===== src/rtl/spi_pkg.sv =====
// Shared definitions for the SPI arbiter slice.
// Holds the arbiter FSM state encoding and the default parameter values
// used by spi_arbiter and its round-robin picker.
package spi_pkg;

  typedef enum logic [1:0] {
    ST_IDLE   = 2'd0,
    ST_LAUNCH = 2'd1,
    ST_WAIT   = 2'd2,
    ST_RESP   = 2'd3
  } state_t;

  localparam int unsigned N_REQ_DEF   = 4;
  localparam int unsigned TIMEOUT_DEF = 40;

endpackage


===== src/rtl/spi_arbiter_rr_picker.sv =====
// Round-robin picker: combinational search for the first set request bit,
// starting one position after the previous grant and wrapping around.
// Ports:
//   req        - per-requester request vector
//   last_grant - index granted most recently
//   idx        - winning index (valid when any is high)
//   any        - at least one request bit is set
module rr_picker #(
  parameter int unsigned N_REQ = 4,
  parameter int unsigned IW    = 2
) (
  input  logic [N_REQ-1:0] req,
  input  logic [IW-1:0]    last_grant,
  output logic [IW-1:0]    idx,
  output logic             any
);

  int unsigned pos;

  always_comb begin
    idx = '0;
    any = 1'b0;
    pos = 0;
    for (int unsigned k = 0; k < N_REQ; k++) begin
      pos = (32'(last_grant) + 32'd1 + k) % N_REQ;
      if (!any && req[IW'(pos)]) begin
        any = 1'b1;
        idx = IW'(pos);
      end
    end
  end

endmodule


===== src/rtl/spi_arbiter.sv =====
// SPI arbiter: shares one SPI master among N_REQ requesters.
// A round-robin winner is picked in IDLE, its TX byte is handed to the
// master with a one-cycle start pulse, and the RX byte (or a timeout flag)
// is returned to the winner with a one-cycle response strobe.
// Ports:
//   clk, rst    - clock, synchronous active-high reset
//   req         - per-requester level-held request
//   req_data    - per-requester TX byte, slice i = [8*i+7:8*i]
//   rsp_valid   - one-cycle response strobe to the granted requester
//   rsp_data    - RX byte (8'h00 on timeout), valid with rsp_valid
//   rsp_err     - timeout flag, valid with rsp_valid
//   busy        - state is not IDLE
//   m_start     - start pulse to the SPI master
//   m_data_in   - TX byte to the SPI master
//   m_data_out  - RX byte from the SPI master
//   m_done      - completion pulse from the SPI master
//   m_cs        - chip select from the SPI master, active-low
//   cs_n        - per-slave chip select, active-low
module spi_arbiter
  import spi_pkg::*;
#(
  parameter int unsigned N_REQ   = N_REQ_DEF,
  parameter int unsigned TIMEOUT = TIMEOUT_DEF
) (
  input  logic                 clk,
  input  logic                 rst,
  input  logic [N_REQ-1:0]     req,
  input  logic [8*N_REQ-1:0]   req_data,
  output logic [N_REQ-1:0]     rsp_valid,
  output logic [7:0]           rsp_data,
  output logic                 rsp_err,
  output logic                 busy,
  output logic                 m_start,
  output logic [7:0]           m_data_in,
  input  logic [7:0]           m_data_out,
  input  logic                 m_done,
  input  logic                 m_cs,
  output logic [N_REQ-1:0]     cs_n
);

  localparam int unsigned IW = (N_REQ > 1) ? $clog2(N_REQ) : 1;
  localparam int unsigned CW = $clog2(TIMEOUT) + 1;

  state_t          state;
  logic [IW-1:0]   gnt;
  logic [IW-1:0]   last_grant;
  logic [IW-1:0]   pick_idx;
  logic            pick_any;
  logic [CW-1:0]   cnt;

  rr_picker #(
    .N_REQ (N_REQ),
    .IW    (IW)
  ) u_picker (
    .req        (req),
    .last_grant (last_grant),
    .idx        (pick_idx),
    .any        (pick_any)
  );

  // cnt counts cycles since m_start: 0 during LAUNCH, so the timeout
  // compare at TIMEOUT-1 puts rsp_valid exactly TIMEOUT cycles after m_start.
  always_ff @(posedge clk) begin
    if (rst) begin
      state      <= ST_IDLE;
      gnt        <= '0;
      last_grant <= IW'(N_REQ - 1);
      cnt        <= '0;
      m_start    <= 1'b0;
      m_data_in  <= '0;
      rsp_valid  <= '0;
      rsp_data   <= '0;
      rsp_err    <= 1'b0;
    end else begin
      m_start   <= 1'b0;
      rsp_valid <= '0;
      case (state)
        ST_IDLE: begin
          if (pick_any) begin
            gnt       <= pick_idx;
            m_data_in <= req_data[32'(pick_idx)*8 +: 8];
            m_start   <= 1'b1;
            cnt       <= '0;
            state     <= ST_LAUNCH;
          end
        end
        ST_LAUNCH: begin
          cnt   <= cnt + 1'b1;
          state <= ST_WAIT;
        end
        ST_WAIT: begin
          cnt <= cnt + 1'b1;
          if (m_done) begin
            rsp_data       <= m_data_out;
            rsp_err        <= 1'b0;
            rsp_valid[gnt] <= 1'b1;
            state          <= ST_RESP;
          end else if (cnt == CW'(TIMEOUT - 1)) begin
            rsp_data       <= '0;
            rsp_err        <= 1'b1;
            rsp_valid[gnt] <= 1'b1;
            state          <= ST_RESP;
          end
        end
        ST_RESP: begin
          last_grant <= gnt;
          state      <= ST_IDLE;
        end
        default: state <= ST_IDLE;
      endcase
    end
  end

  assign busy = (state != ST_IDLE);

  // Gated by rst so an aborted transfer releases its slave in the reset cycle.
  always_comb begin
    cs_n = '1;
    if (!rst && (state == ST_LAUNCH || state == ST_WAIT)) begin
      cs_n[gnt] = m_cs;
    end
  end

endmodule


===== config.mk =====
export PLATFORM = ihp-sg13g2
export DESIGN_NAME = spi_arbiter
export DESIGN_NICKNAME = d
export VERILOG_FILES = /design/src/rtl/spi_pkg.sv /design/src/rtl/spi_arbiter_rr_picker.sv /design/src/rtl/spi_arbiter.sv
export SDC_FILE = /design/constraint.sdc
export NUM_CORES = 1
export LEC_CHECK = 0
export ABC_AREA = 1
export ABC_CLOCK_PERIOD_IN_PS = 3100
export BUFFER_PORTS_ARGS = -buffer_cell sg13g2_buf_1
export CORE_MARGIN = 25
export CORE_UTILIZATION = 56
export DETAILED_ROUTE_END_ITERATION = 8
export PLACE_DENSITY_LB_ADDON = 0.08
export SYNTH_ARGS = -nofsm -noshare
export SYNTH_HDL_FRONTEND = slang
export SYNTH_HIERARCHICAL = 1
export SYNTH_SLANG_ARGS = --single-unit
export TNS_END_PERCENT = 100

===== constraint.sdc =====
create_clock -name clk -period 3.1 [get_ports clk]
set_input_delay 0.31 -clock clk [delete_from_list [all_inputs] [get_ports clk]]
set_output_delay 0.31 -clock clk [all_outputs]
set_load 0.03 [all_outputs]

# Word-level counts from Yosys, hierarchy flattened
# Index checks and enable logic that the tools add are counted.
dict set report totals {
  ff_bits 35
  input_bits 48
}
dict set report op_classes {
  addsub 5
  magnitude_cmp 6
  n_eq_ne 6
  shifts 1
  n_mux 32
  n_bitwise 4
  n_reduce_logical 21
}
# op n
set op_table {}
lappend op_table {{$shiftx 32x6->8} 1}
lappend op_table {{$mux 8} 2}
lappend op_table {{$lt 2x3->1 const B} 5}
lappend op_table {{$mux 2} 7}
lappend op_table {{$pmux 7 s2} 1}
lappend op_table {{$mux 1} 12}
lappend op_table {{$mux 4} 3}
lappend op_table {{$bmux 1 s2} 4}
lappend op_table {{$pmux 2 s4} 1}
lappend op_table {{$reduce_and 2->1} 4}
lappend op_table {{$add 7x1->7 const B} 1}
lappend op_table {{$eq 7x6->1 const B} 1}
lappend op_table {{$mux 7} 1}
lappend op_table {{$reduce_bool 2->1} 3}
lappend op_table {{$reduce_or 2->1} 3}
lappend op_table {{$logic_and 1x1->1} 5}
lappend op_table {{$add 2x1->2 const B} 2}
lappend op_table {{$add 2x2->2 const B} 2}
lappend op_table {{$eq 2x2->1 const B} 2}
lappend op_table {{$logic_not 1->1} 4}
lappend op_table {{$not 4->4} 1}
lappend op_table {{$or 4x4->4} 1}
lappend op_table {{$ne 3x3->1 const B} 1}
lappend op_table {{$demux 1 s2} 1}
lappend op_table {{other kinds (6)} 7}

# Logic depth before layout (Yosys ltp)
# Gate-level depths: netlist of the first run.
dict set report logic_depth {
  ltp_word 15
  ltp_mapped 15
}

# By module
# Netlist of the first run, hierarchy kept.
# mod n_inst cells_each area_per_inst_um2 seq_area_each_um2
set modules_own_cells {}
lappend modules_own_cells {spi_arbiter 1 215 3313.1 1714.6}
lappend modules_own_cells {rr_picker 1 48 469.9 0.0}

# Worst setup path before layout of the first run
# No wires, ideal clock.
dict set report synth_timing {
  kind {reg-to-reg}
  startpoint {reg last_grant[0]}
  endpoint {reg m_data_in[5]}
  arrival_time_ns 1.163
  path_slack_ns 1.810
  stages_incl_launch_ff 16
  n_path_buf 3
  path_cell_list {dfrbpq_1 -> buf_16 -> inv_8 -> nand2_1 -> nand2_2 -> nor2_2 -> nand2_1 -> nand2_1 -> nand2_2 -> a21oi_2 -> buf_2 -> buf_2 -> a21oi_1 -> o21ai_1 -> nand2_2 -> o21ai_1}
}
dict set report synth_between {
  elab_chain_cells 14
}
# element line
set synth_rtl {}
lappend synth_rtl {{start, declared} spi_arbiter.sv:46} ;# logic [IW-1:0] last_grant;
lappend synth_rtl {{start signal, assigned} spi_arbiter.sv:67} ;# last_grant <= IW'(N_REQ - 1);
lappend synth_rtl {{start signal, assigned} spi_arbiter.sv:106} ;# last_grant <= gnt;
lappend synth_rtl {{$add 2x1->2 (*)} spi_arbiter_rr_picker.sv:25} ;# pos = (32'(last_grant) + 32'd1 + k) % N_REQ;
lappend synth_rtl {{parallel branches: the longest is 11 deep, another holds $add 2x1->2} -}
lappend synth_rtl {{$mux 2 (*)} spi_arbiter_rr_picker.sv:26} ;# if (!any && req[IW'(pos)]) begin
lappend synth_rtl {{via pick_idx[0]} spi_arbiter.sv:47} ;# logic [IW-1:0] pick_idx;
lappend synth_rtl {{$shiftx 32x6->8 (*)} spi_arbiter.sv:81} ;# m_data_in <= req_data[32'(pick_idx)*8 +: 8];
lappend synth_rtl {{end signal, assigned} spi_arbiter.sv:81}
lappend synth_rtl {{end, declared} spi_arbiter.sv:34} ;# output logic [7:0] m_data_in,
# Mark *: on every way through the listed nets, which the timed path passes. The select of a mux whose other input is x is not followed.
# A chain may end at the register's enable or synchronous reset.

# Worst setup path in the final report of the first run
dict set report layout_timing {
  startpoint {reg last_grant[0]}
  endpoint {reg m_data_in[0]}
}
# Same word-level chain as after synthesis.

==> reports/summary.txt, run 1 <==
======================================================================================
Most frequent cells in the layout                                         sg13g2_buf_1 (86), sg13g2_nand2_1 (48), sg13g2_dfrbpq_1 (35), sg13g2_tiehi (35), sg13g2_a21oi_1 (33)
Leakage power figure                                                          0.127 µW
Vert. Die Dim                                                                   132 µm
Post-Place Setup Slack                                                         1.34 ns
Reg clk slew, reported paths                                                   0.04 ns
Fin. Hold Viols                                                                      0
Startpoint class of the critical path                                         register
Post-synthesis area per instance                                              14.4 µm²
Number of max-fanout violations in the final report                                  0
Portion of the post-synthesis area used by sequential elements                   0.453
Most common library cell in the layout ignoring fill and taps             sg13g2_buf_1
Die X-Extent                                                                    132 µm
CTS Hold Bufs                                                                        0
Total area of sequential cells                                                1710 µm²
Transition time of the tightest slew-check pin                                0.263 ns
Post-Route Utilization                                                           0.721
Number of antenna repair diodes                                                      0
Final HPWL DP                                                                  6.65 mm
Setup_tns                                                                         0 ns
TritonCTS buffer count                                                               9
Starting utilization of the core area                                            0.584
Count of mapped cells out of synthesis                                             263
Least setup slack across all paths after layout                                1.30 ns
Number of distinct standard cells referenced by the synthesized netlist             29
Number of violations of the max-capacitance limit                                    0
Metal3 Routed Length                                                           3.26 mm
Fraction of final layout cells sized beyond drive strength 1                     0.126
Clk root buf                                                              sg13g2_buf_4
Core Box Area                                                                 6480 µm²
Fill cell instance count of the final layout                                       349
Total routing usage reported by global routing                                  0.0654
Total power draw                                                               1160 µW
Routability cong.                                                                0.536
Cell Rows                                                                           21
Relative max-transition margin                                                   0.895
CP max FO                                                                            8
Overflow left after global routing                                                   0
Number of antenna violations at the first check in global routing                    0
Number of tap cells inserted                                                         0
Final worst-path cycle share                                                     0.580
Fin nets                                                                           433
Worst Path Arrival                                                             1.90 ns
Syn Std Cell Area                                                             3780 µm²
CTS HTree Levels                                                                     3
Crit Path Class                                                           register to register
Multi-input combinational cell area                                           1720 µm²
Iteration count of the initial detailed-routing pass                                 4
DRC violation count after routing                                                    0
Iteration-0 DRC count of the detailed router                                        86
Number of endpoints failing setup at the final stage                                 0
Number of vias in the routed layout                                               1961
Final count of pins violating max slew                                               0
Overall die area                                                             17500 µm²
Critical path data required time                                               3.20 ns
Synthesis-to-layout area growth                                                  23.5%
Per-cell via count in the routed design                                           5.05
Worst vdd ir                                                                 0.00275 V
Flip-flop and latch count after synthesis                                           35
Buffers inserted during post-CTS setup optimization                                  0
Clock latency on the worst-skew pair                                           0.22 ns
Pin count of the biggest net entering global routing                                 9
Metal2 wire length                                                             4.72 mm
Metal4 WL post-DR                                                               132 µm
Run status                                                                finished clean
Highest attainable clock frequency                                             557 MHz
IO Pins                                                                             75
CTS max path bufs                                                                    2
Critical path endpoint category                                               register
Wire length per cell after detailed routing                                    20.9 µm
Pwr Density                                                                 248 nW/µm²
Number of warnings issued by yosys                                                   4
Routed wire length                                                             8.12 mm
Clock skew                                                                  0.00444 ns
Time the final worst path needs with I/O delays and setup                      1.80 ns
Sinks on the clock net                                                              35
Number of gates resized after cts                                                    0
IO buf count                                                                        74
Count of nets left with antenna violations after detail routing                      0
CTS tree                                                                         built
Tightest Hold Check Type                                                  input port to register
RSZ-0062 raised after global routing                                                no
Wire length of the first global-routing pass                                   12.6 mm
Number of global-route vias before repair                                         1924
======================================================================================
==> metal layers <==
layer | vias up | track usage | part of all wire
Metal1 | 1093 | - | -
Metal4 | 0 | 0 | 0.016
Metal5 | - | 0 | 0
Metal2 | 836 | 0.175 | 0.58
Metal3 | 32 | 0.0956 | 0.40
==> final timing paths <==
kind / start / endpoint / slack (ns) / depth (start not counted)
setup reg to reg: last_grant[0] / m_data_in[0] / 1.30 / 15
hold reg to reg: m_data_in[4] / m_data_in[4] / 0.29 / 2
setup / recovery: last_grant[0] / m_data_in[0] / 1.30 / 15
hold / removal: m_data_out[1] / rsp_data[1] / 0.26 / 3
==> where the power goes <==
| group | switching, µW | internal [µW] |
|---|---|---|
| sequential | 19.0 | 668 |
| combinational | 171 | 80.1 |
| clock | 108 | 111 |
==> stage by stage <==
step	instance area [µm²]	cells	hold slack, ns
2_1_floorplan	4030	297	0.272
3_3_place_gp	4510	374	0.271
3_5_place_dp	4510	374	0.280
4_1_cts	4670	388	0.257
5_1_grt	4670	388	0.254
6_report	4670	388	0.264
==> critical path, cell delays in order (launching register included) <==
cell and delay (ns):
sg13g2_dfrbpq_1 0.21, sg13g2_buf_1 0.24, sg13g2_inv_8 0.06, sg13g2_nand2_1 0.06
sg13g2_nand2_2 0.08, sg13g2_nor2_1 0.09, sg13g2_nor2_1 0.05, sg13g2_nand2_1 0.05
sg13g2_nand2_2 0.05, sg13g2_a21oi_2 0.14, sg13g2_buf_1 0.17, sg13g2_buf_1 0.17
sg13g2_a21oi_1 0.09, sg13g2_o21ai_1 0.06, sg13g2_nand2_2 0.07, sg13g2_o21ai_1 0.08
==> cell usage after synthesis <==
master / count / area share
sg13g2_nor4_2: 2 / 0.012
sg13g2_o21ai_1: 22 / 0.053
sg13g2_nor2b_2: 2 / 0.0067
sg13g2_inv_8: 1 / 0.0048
sg13g2_nor2b_1: 3 / 0.0072
sg13g2_a21o_1: 8 / 0.027
sg13g2_nor2_2: 9 / 0.026
sg13g2_buf_8: 1 / 0.0062
sg13g2_xnor2_1: 2 / 0.0077
sg13g2_nand2_2: 19 / 0.055
sg13g2_buf_2: 4 / 0.0096
sg13g2_nor4_1: 2 / 0.0058
sg13g2_a21oi_2: 2 / 0.0077
sg13g2_nand4_1: 1 / 0.0029
sg13g2_xor2_1: 1 / 0.0038
sg13g2_inv_2: 5 / 0.0096
sg13g2_nand2_1: 48 / 0.092
sg13g2_buf_4: 2 / 0.0077
sg13g2_buf_1: 1 / 0.0019
sg13g2_nand2b_1: 1 / 0.0024
sg13g2_dfrbpq_1: 35 / 0.45
sg13g2_nor2_1: 12 / 0.023
sg13g2_buf_16: 1 / 0.012
sg13g2_nor3_1: 9 / 0.022
sg13g2_and2_1: 1 / 0.0024
sg13g2_nand3_1: 9 / 0.022
sg13g2_tiehi: 1 / 0.0019
sg13g2_inv_1: 26 / 0.037
sg13g2_a21oi_1: 33 / 0.079
==> cell type report <==
cell class	instances	share of cell area
inverters	32	0.0420
repair buffers	86	0.134
multi-input cells	186	0.369
clock buffers	9	0.0280
clock inverters	5	0.00583
tie cells	35	0.0544
flip-flops and latches	35	0.367
==> state kept, by name (all words and copies together) (netlist names) <==
name and count:
rsp_data 8, gnt 2, rsp_valid 4, rsp_err 1
m_start 1, last_grant 2, state 2, cnt 7
m_data_in 8
==> logic make-up (layout without fill, tap and decap cells) <==
family | after synthesis | after routing | share of synthesized area
simple gates | 118 | 118 | 0.278
compound gates | 65 | 65 | 0.166
buf+inv | 41 | 132 | 0.0892
flops | 35 | 35 | 0.453
xor+xnor | 3 | 3 | 0.0115
other cells | 1 | 35 | 0.00192
(Power assumes the default switching activity.)
==> run 2: changes to the inputs <==
Settings changed: ABC_AREA 1 to 0, ABC_CLOCK_PERIOD_IN_PS 3100 to 1900, CORE_UTILIZATION 56 to 51.
Clock period 3.1 ns to 1.9 ns, I/O delays scaled along.
==> reports/summary.txt, run 2 <==
======================================================================================
Starting utilization of the core area                                            0.528   was 0.584
Number of gates resized after cts                                                    0   unchanged
Count of mapped cells out of synthesis                                             188   was 263
Flip-flop and latch count after synthesis                                           35   unchanged
Top cells by area in the synthesized netlist                              sg13g2_dfrbpq_1 (50%), sg13g2_mux4_1 (9.0%), sg13g2_and2_1 (5.1%), sg13g2_a21oi_1 (4.8%), sg13g2_a21o_1 (3.0%)   was sg13g2_dfrbpq_1 (45%), sg13g2_nand2_1 (9.2%), sg13g2_a21oi_1 (7.9%), sg13g2_nand2_2 (5.5%), sg13g2_o21ai_1 (5.3%)
Number of endpoints failing setup at the final stage                                 0   unchanged
Overall die area                                                             17300 µm²   was 17500 µm²
Synthesis-to-layout area growth                                                  27.0%   was 23.5%
Highest cell delay on the worst timing path                                    0.24 ns   about the same
Cell seen most often among critical-path stages                           sg13g2_buf_1
Count of nets left with antenna violations after detail routing                      0   unchanged
FF-to-FF path depth                                                                  6   was 15
Run status                                                                finished clean   unchanged
Number of vias in the routed layout                                               1596   was 1961
Sinks on the clock net                                                              35   unchanged
Portion of the post-synthesis area used by sequential elements                   0.504   was 0.453
RSZ-0062 raised after global routing                                                no   unchanged
Most instantiated library cell after synthesis                            sg13g2_dfrbpq_1   was sg13g2_nand2_1
Reg clk slew, reported paths                                                   0.04 ns   about the same
Final HPWL DP                                                                  6.29 mm   was 6.65 mm
Vert. Die Dim                                                                   132 µm   about the same
Leakage power figure                                                          0.148 µW   was 0.127 µW
Wire length of the first global-routing pass                                   11.2 mm   was 12.6 mm
Most common library cell in the layout ignoring fill and taps             sg13g2_buf_1   unchanged
Net switching share of the total power                                           0.205   was 0.258
Number of warnings issued by yosys                                                   4   unchanged
Cell Rows                                                                           21   unchanged
Per-cell via count in the routed design                                           5.13   was 5.05
Post-synthesis area per instance                                              18.1 µm²   was 14.4 µm²
Fin nets                                                                           356   was 433
DRC violation count after routing                                                    0   unchanged
Number of max-fanout violations in the final report                                  0   unchanged
Routed wire length                                                             7.27 mm   was 8.12 mm
Iteration-0 DRC count of the detailed router                                        55   was 86
R2R setup slack                                                                0.61 ns   was 1.30 ns
Power Internal                                                                 1360 µW   was 859 µW
Relative max-transition margin                                                   0.903   was 0.895
Core Box Area                                                                 6440 µm²   was 6480 µm²
Clock skew                                                                  0.00310 ns   was 0.00444 ns
Net switching power of the design                                               351 µW   was 298 µW
Most numerous cell types in the synthesized netlist                       sg13g2_dfrbpq_1 (35), sg13g2_and2_1 (19), sg13g2_a21oi_1 (18)   was sg13g2_nand2_1 (48), sg13g2_dfrbpq_1 (35), sg13g2_a21oi_1 (33)
Number of antenna repair diodes                                                      0   unchanged
Critical Path Slowest Stage Cell                                          sg13g2_nor3_1   was sg13g2_buf_1
Startpoint of the most critical register-to-register path                 last_grant[1]   was last_grant[0]
IO buf count                                                                        74   unchanged
TritonCTS buffer count                                                               9   unchanged
Startpoint class of the critical path                                         register   unchanged
Number of violations of the max-capacitance limit                                    0   unchanged
Clock latency on the worst-skew pair                                           0.22 ns   about the same
Worst path bufs/invs                                                                 2   was 4
Tightest Hold Check Type                                                  input port to register   unchanged
Worst Path Arrival                                                             1.36 ns   was 1.90 ns
Time the final worst path needs with I/O delays and setup                      1.55 ns
Dominant cell type by area after synthesis                                sg13g2_dfrbpq_1   unchanged
Fraction of final layout cells sized beyond drive strength 1                    0.0514   was 0.126
Number of antenna violations at the first check in global routing                    0   unchanged
Clock group share of total power                                                 0.204   was 0.189
Syn Std Cell Area                                                             3400 µm²   was 3780 µm²
CP max FO                                                                            8   unchanged
Dominant synthesized flop cell                                            sg13g2_dfrbpq_1   unchanged
CTS max path bufs                                                                    2   unchanged
Pin count of the biggest net entering global routing                                 9   unchanged
Capture instance of the worst register-to-register path                   m_data_in[7]   was m_data_in[0]
Pwr Density                                                                 396 nW/µm²   was 248 nW/µm²
Clk root buf                                                              sg13g2_buf_4   unchanged
Buffers inserted during post-CTS setup optimization                                  0   unchanged
Worst hold path stage count                                                          3   unchanged
Number of distinct standard cells referenced by the synthesized netlist             33   was 29
Die X-Extent                                                                    132 µm   about the same
CTS HTree Levels                                                                     3   unchanged
Most frequent cells in the layout                                         sg13g2_buf_1 (83), sg13g2_dfrbpq_1 (35), sg13g2_tiehi (35)   was sg13g2_buf_1 (86), sg13g2_nand2_1 (48), sg13g2_dfrbpq_1 (35), sg13g2_tiehi (35), sg13g2_a21oi_1 (33)
Crit Path Class                                                           register to output port   was register to register
Wire length per cell after detailed routing                                    23.4 µm   was 20.9 µm
Kind of cell with the highest combined delay on the critical path         simple AND/OR/NAND/NOR gates   was buffers and inverters
CTS tree                                                                         built   unchanged
Total routing usage reported by global routing                                  0.0586   was 0.0654
Routability cong.                                                                0.566   was 0.536
Cell breakdown of the critical path                                       buf_1, xnor2_1, nor3_1, nand3_1, buf_1   was buf_1, inv_8, nand2_1, nand2_2, nor2_1, nor2_1, nand2_1, nand2_2, a21oi_2, buf_1, buf_1, a21oi_1, o21ai_1, nand2_2, o21ai_1
Final worst-path cycle share                                                     0.816
Worst vdd ir                                                                 0.00218 V   was 0.00275 V
Overflow left after global routing                                                   0   unchanged
Gate power share                                                                 0.163   was 0.217
Iteration count of the initial detailed-routing pass                                 4   unchanged
Fill cell instance count of the final layout                                       337   was 349
Fin. Hold Viols                                                                      0   unchanged
Largest registers ranked by flip-flop count                               m_data_in: 8 flops, rsp_data: 8 flops, cnt: 7 flops   unchanged
Critical path endpoint category                                            output port   was register
Highest attainable clock frequency                                             645 MHz
CTS Hold Bufs                                                                        0   unchanged
Number of global-route vias before repair                                         1676   was 1924
Setup_tns                                                                         0 ns   unchanged
Number of tap cells inserted                                                         0   unchanged
Launch instance of the worst min-delay path                               m_data_out[0]   was m_data_out[1]
Worst hold-check slack                                                        0.141 ns   was 0.264 ns
End of the worst hold path                                                 rsp_data[0]   was rsp_data[1]
Share of total power in sequential cells                                         0.633   was 0.593
IO Pins                                                                             75   unchanged
Critical path data required time                                               1.71 ns   was 3.20 ns
Transition time of the tightest slew-check pin                                0.244 ns   was 0.263 ns
Final count of pins violating max slew                                               0   unchanged
Share of the synthesized area in the top cell type                               0.504   was 0.453
Post-Route Utilization                                                           0.671   was 0.721
======================================================================================
-- run 2: cell types whose count changed after synthesis, moves of 5 or more --
cell	previous run	this run
sg13g2_mux4_1	0	8
sg13g2_nand2_2	19	0
sg13g2_inv_2	5	0
sg13g2_and2_1	1	19
sg13g2_nor2_2	9	2
sg13g2_nand2_1	48	10
sg13g2_or2_1	0	5
sg13g2_a21oi_1	33	18
sg13g2_o21ai_1	22	8
sg13g2_inv_1	26	9
-- run 2: per-stage QoR --
step / std cells / cell area, µm² / power (µW) / setup WS [ns]
after global routing: 311 / 4320 / 1790 / 0.224
after CTS: 311 / 4320 / 1730 / 0.350
after detailed placement: 297 / 4160 / 1380 / 0.504
after floorplan: 222 / 3650 / 1290 / 0.775
final: 311 / 4320 / 1710 / 0.350
after global placement: 297 / 4160 / 1370 / 0.548
-- run 2: how the worst max path moves through the flow --
stage,start,end,cells past startpoint
3_5_place_dp,req[1],m_data_in[3],7
3_3_place_gp,req[1],m_data_in[0],7
4_1_cts,state[0],cs_n[2],5
6_report,state[0],cs_n[1],5
2_1_floorplan,last_grant[1],m_data_in[0],6
5_1_grt,state[0],cs_n[1],5
-- run 2: worst min-delay path: stages --
cell,delay (ns)
sg13g2_buf_1,0.05
sg13g2_a21oi_1,0.06
sg13g2_nor2_1,0.03
-- run 2: per-layer routing --
metal	GRT usage	vias up	wire, µm
Metal1	-	901	-
Metal2	0.156	683	4290
Metal3	0.0862	12	2940
Metal4	0	0	43
Metal5	0	-	0
-- run 2: power groups by stage --
stage / logic (µW) / registers, µW / clock network (µW)
2_1_floorplan: 172 / 1120 / 0
3_3_place_gp: 275 / 1090 / 0
3_5_place_dp: 282 / 1100 / 0
4_1_cts: 283 / 1080 / 359
5_1_grt: 309 / 1090 / 395
6_report: 279 / 1080 / 349
-- run 2: cells by family (layout without fill, tap and decap cells) --
family / after synthesis / after routing / synth area share
other: 1 / 35 / 0.00213
and+or+nand+nor: 83 / 83 / 0.222
DFF: 35 / 35 / 0.504
buffers and inverters: 18 / 107 / 0.0427
muxes: 10 / 10 / 0.101
AOI/OAI and AO/OA: 38 / 38 / 0.115
xor gates and xnor gates: 3 / 3 / 0.0128
-- run 2: cell type report --
class / instances / area [µm²] / area share
Sequential cell: 35 / 1710 / 0.397
Multi-Input combinational cell: 134 / 1530 / 0.355
Timing Repair Buffer: 84 / 611 / 0.141
Tie cell: 35 / 254 / 0.0588
Clock buffer: 9 / 131 / 0.0302
Inverter: 9 / 49.0 / 0.0113
Clock inverter: 5 / 27.2 / 0.00630
==> run 3: changes to the inputs <==
Settings changed: ABC_CLOCK_PERIOD_IN_PS 1900 to 1300, CORE_UTILIZATION 51 to 46.
Clock period 1.9 ns to 1.3 ns, I/O delays scaled along.
==> reports/summary.txt, run 3 (synthesis gave the netlist of run 2 again) <==
================================================================================
Leakage power figure                                                    0.185 µW   was 0.148 µW
Crit Path Class                                                     register to register   was register to output port
TritonCTS buffer count                                                         9   unchanged
Die X-Extent                                                              136 µm   was 132 µm
Iteration count of the initial detailed-routing pass                           4   unchanged
Worst vdd ir                                                           0.00676 V   was 0.00218 V
Transition time of the tightest slew-check pin                          0.232 ns   was 0.244 ns
Total power draw                                                         2520 µW   was 1710 µW
IO buf count                                                                  74   unchanged
Number of antenna violations at the first check in global routing              0   unchanged
Wire length per cell after detailed routing                              23.0 µm   was 23.4 µm
CTS HTree Levels                                                               3   unchanged
Clock latency on the worst-skew pair                                     0.22 ns   about the same
RSZ-0062 raised after global routing                                          no   unchanged
Number of tap cells inserted                                                   0   unchanged
Metal4 track demand over resource in global routing                            0   unchanged
Power Internal                                                           2000 µW   was 1360 µW
Clock group share of total power                                           0.205   was 0.204
Cell Rows                                                                     22   was 21
Starting utilization of the core area                                      0.479   was 0.528
Count of nets left with antenna violations after detail routing                0   unchanged
Startpoint of the most critical register-to-register path           last_grant[1]   unchanged
Per-cell via count in the routed design                                     5.06   was 5.13
Overall die area                                                       18500 µm²   was 17300 µm²
Share of total power in sequential cells                                   0.629   was 0.633
Startpoint class of the critical path                                   register   unchanged
Number of global-route vias before repair                                   1733   was 1676
Highest attainable clock frequency                                       853 MHz
Critical Path Start                                                 last_grant[1]   was state[0]
Metal2 wire length                                                       3.96 mm   was 4.29 mm
Overflow left after global routing                                             0   unchanged
Gate power share                                                           0.166   was 0.163
Routed wire length                                                       7.25 mm   was 7.27 mm
Vert. Die Dim                                                             136 µm   was 132 µm
Least setup slack across all paths after layout                         0.128 ns   was 0.350 ns
Total routing usage reported by global routing                            0.0573   was 0.0586
Time the final worst path needs with I/O delays and setup                1.17 ns
Clock skew                                                            0.00255 ns   was 0.00310 ns
Final count of pins violating max slew                                         0   unchanged
Metal3 usage in global routing                                            0.0871   was 0.0862
Clk root buf                                                        sg13g2_buf_4   unchanged
Final HPWL DP                                                            6.10 mm   was 6.29 mm
Number of vias in the routed layout                                         1594   was 1596
Wire length of the first global-routing pass                             11.3 mm   was 11.2 mm
Number of violations of the max-capacitance limit                              0   unchanged
Fin nets                                                                     360   was 356
Sinks on the clock net                                                        35   unchanged
Largest registers ranked by flip-flop count                         m_data_in: 8 flops, rsp_data: 8 flops, cnt: 7 flops   unchanged
Final worst-path cycle share                                               0.902
Pwr Density                                                           576 nW/µm²   was 396 nW/µm²
CTS tree                                                                   built   unchanged
Net switching share of the total power                                     0.206   was 0.205
Metal4 WL post-DR                                                         174 µm   was 43 µm
Metal2 layer usage reported by global route                                0.149   was 0.156
Routability cong.                                                          0.556   was 0.566
Worst Path Arrival                                                       1.28 ns   was 1.36 ns
Pin count of the biggest net entering global routing                           9   unchanged
Most frequent cells in the layout                                   sg13g2_buf_1 (86), sg13g2_dfrbpq_1 (35), sg13g2_tiehi (35)   was sg13g2_buf_1 (83), sg13g2_dfrbpq_1 (35), sg13g2_tiehi (35)
Buffers inserted during post-CTS setup optimization                            0   unchanged
Number of max-fanout violations in the final report                            0   unchanged
Tightest Hold Check Type                                            input port to register   unchanged
IO Pins                                                                       75   unchanged
Most congested layer reported by global routing                           Metal2   unchanged
Relative max-transition margin                                             0.907   was 0.903
Standard cell area after detailed placement                             4210 µm²   was 4160 µm²
Synthesis-to-layout area growth                                            28.6%   was 27.0%
Reg clk slew, reported paths                                             0.04 ns   about the same
Critical path data required time                                         1.41 ns   was 1.71 ns
Number of endpoints failing setup at the final stage                           0   unchanged
Post-Place Setup Slack                                                 0.0747 ns   was 0.504 ns
Metal3 Routed Length                                                     3.12 mm   was 2.94 mm
CP max FO                                                                      8   unchanged
Launch instance of the worst min-delay path                         m_data_out[5]   was m_data_out[0]
Critical path endpoint category                                         register   was output port
Most common library cell in the layout ignoring fill and taps       sg13g2_buf_1   unchanged
Number of antenna repair diodes                                                0   unchanged
Run status                                                          finished clean   unchanged
Fin. Hold Viols                                                                0   unchanged
Summed area of non-filler cells in the final layout                     4370 µm²   was 4320 µm²
Net switching power of the design                                         519 µW   was 351 µW
Fraction of final layout cells sized beyond drive strength 1              0.0571   was 0.0514
Iteration-0 DRC count of the detailed router                                  72   was 55
Core Box Area                                                           7110 µm²   was 6440 µm²
CTS max path bufs                                                              2   unchanged
DRC violation count after routing                                              0   unchanged
Setup_tns                                                                   0 ns   unchanged
================================================================================
-- run 3: layer usage --
metal   vias up  share of wire
Metal1      911              -
Metal2      658           0.55
Metal3       25           0.43
Metal4        0          0.024
Metal5        -              0
-- run 3: layout make-up --
cell class                 count  area [µm²]
clock buffer                   9         131
clock inverter                 5        27.2
fill                         397        2730
inverter                       9        49.0
multi-input combinational    134        1540
sequential                    35        1710
tie                           35         254
timing repair buffer          88         657
-- run 3: worst paths after layout --
kind         slack, ns            to  depth (start not counted)
max               0.13  m_data_in[6]                          6
min               0.09   rsp_data[5]                          3
max reg2reg       0.13  m_data_in[6]                          6
min reg2reg       0.29       rsp_err                          2
-- run 3: power groups by stage --
| stage | Clock [µW] | Sequential [µW] | Combinational (µW) |
|---|---|---|---|
| global placement | 0 | 1600 | 416 |
| finish | 517 | 1580 | 417 |
| detailed placement | 0 | 1600 | 421 |
| global route | 580 | 1590 | 463 |
| floorplan | 0 | 1640 | 252 |
| CTS | 534 | 1580 | 422 |
-- run 3: repair_timing --
| item | CTS | global route |
|---|---|---|
| resized for setup | 0 | 1 |
| hold buffers | 0 | 0 |
| endpoints found under the hold margin | 0 | 0 |
| endpoints found under the setup margin | 0 | 4 |
-- run 3: per-stage QoR --
stage | util | instances | hold slack (ns)
6_report | 0.616 | 315 | 0.0888
3_5_place_dp | 0.592 | 301 | 0.282
5_1_grt | 0.616 | 315 | 0.0766
2_1_floorplan | - | 222 | 0.247
4_1_cts | 0.615 | 315 | 0.0787
3_3_place_gp | 0.592 | 301 | 0.277
-- run 3: worst max-delay path: stages, from the launching register on --
cell,delay [ns]
sg13g2_dfrbpq_1,0.24
sg13g2_mux2_1,0.19
sg13g2_a22oi_1,0.09
sg13g2_o21ai_1,0.10
sg13g2_buf_8,0.12
sg13g2_mux4_1,0.20
sg13g2_a21o_1,0.11
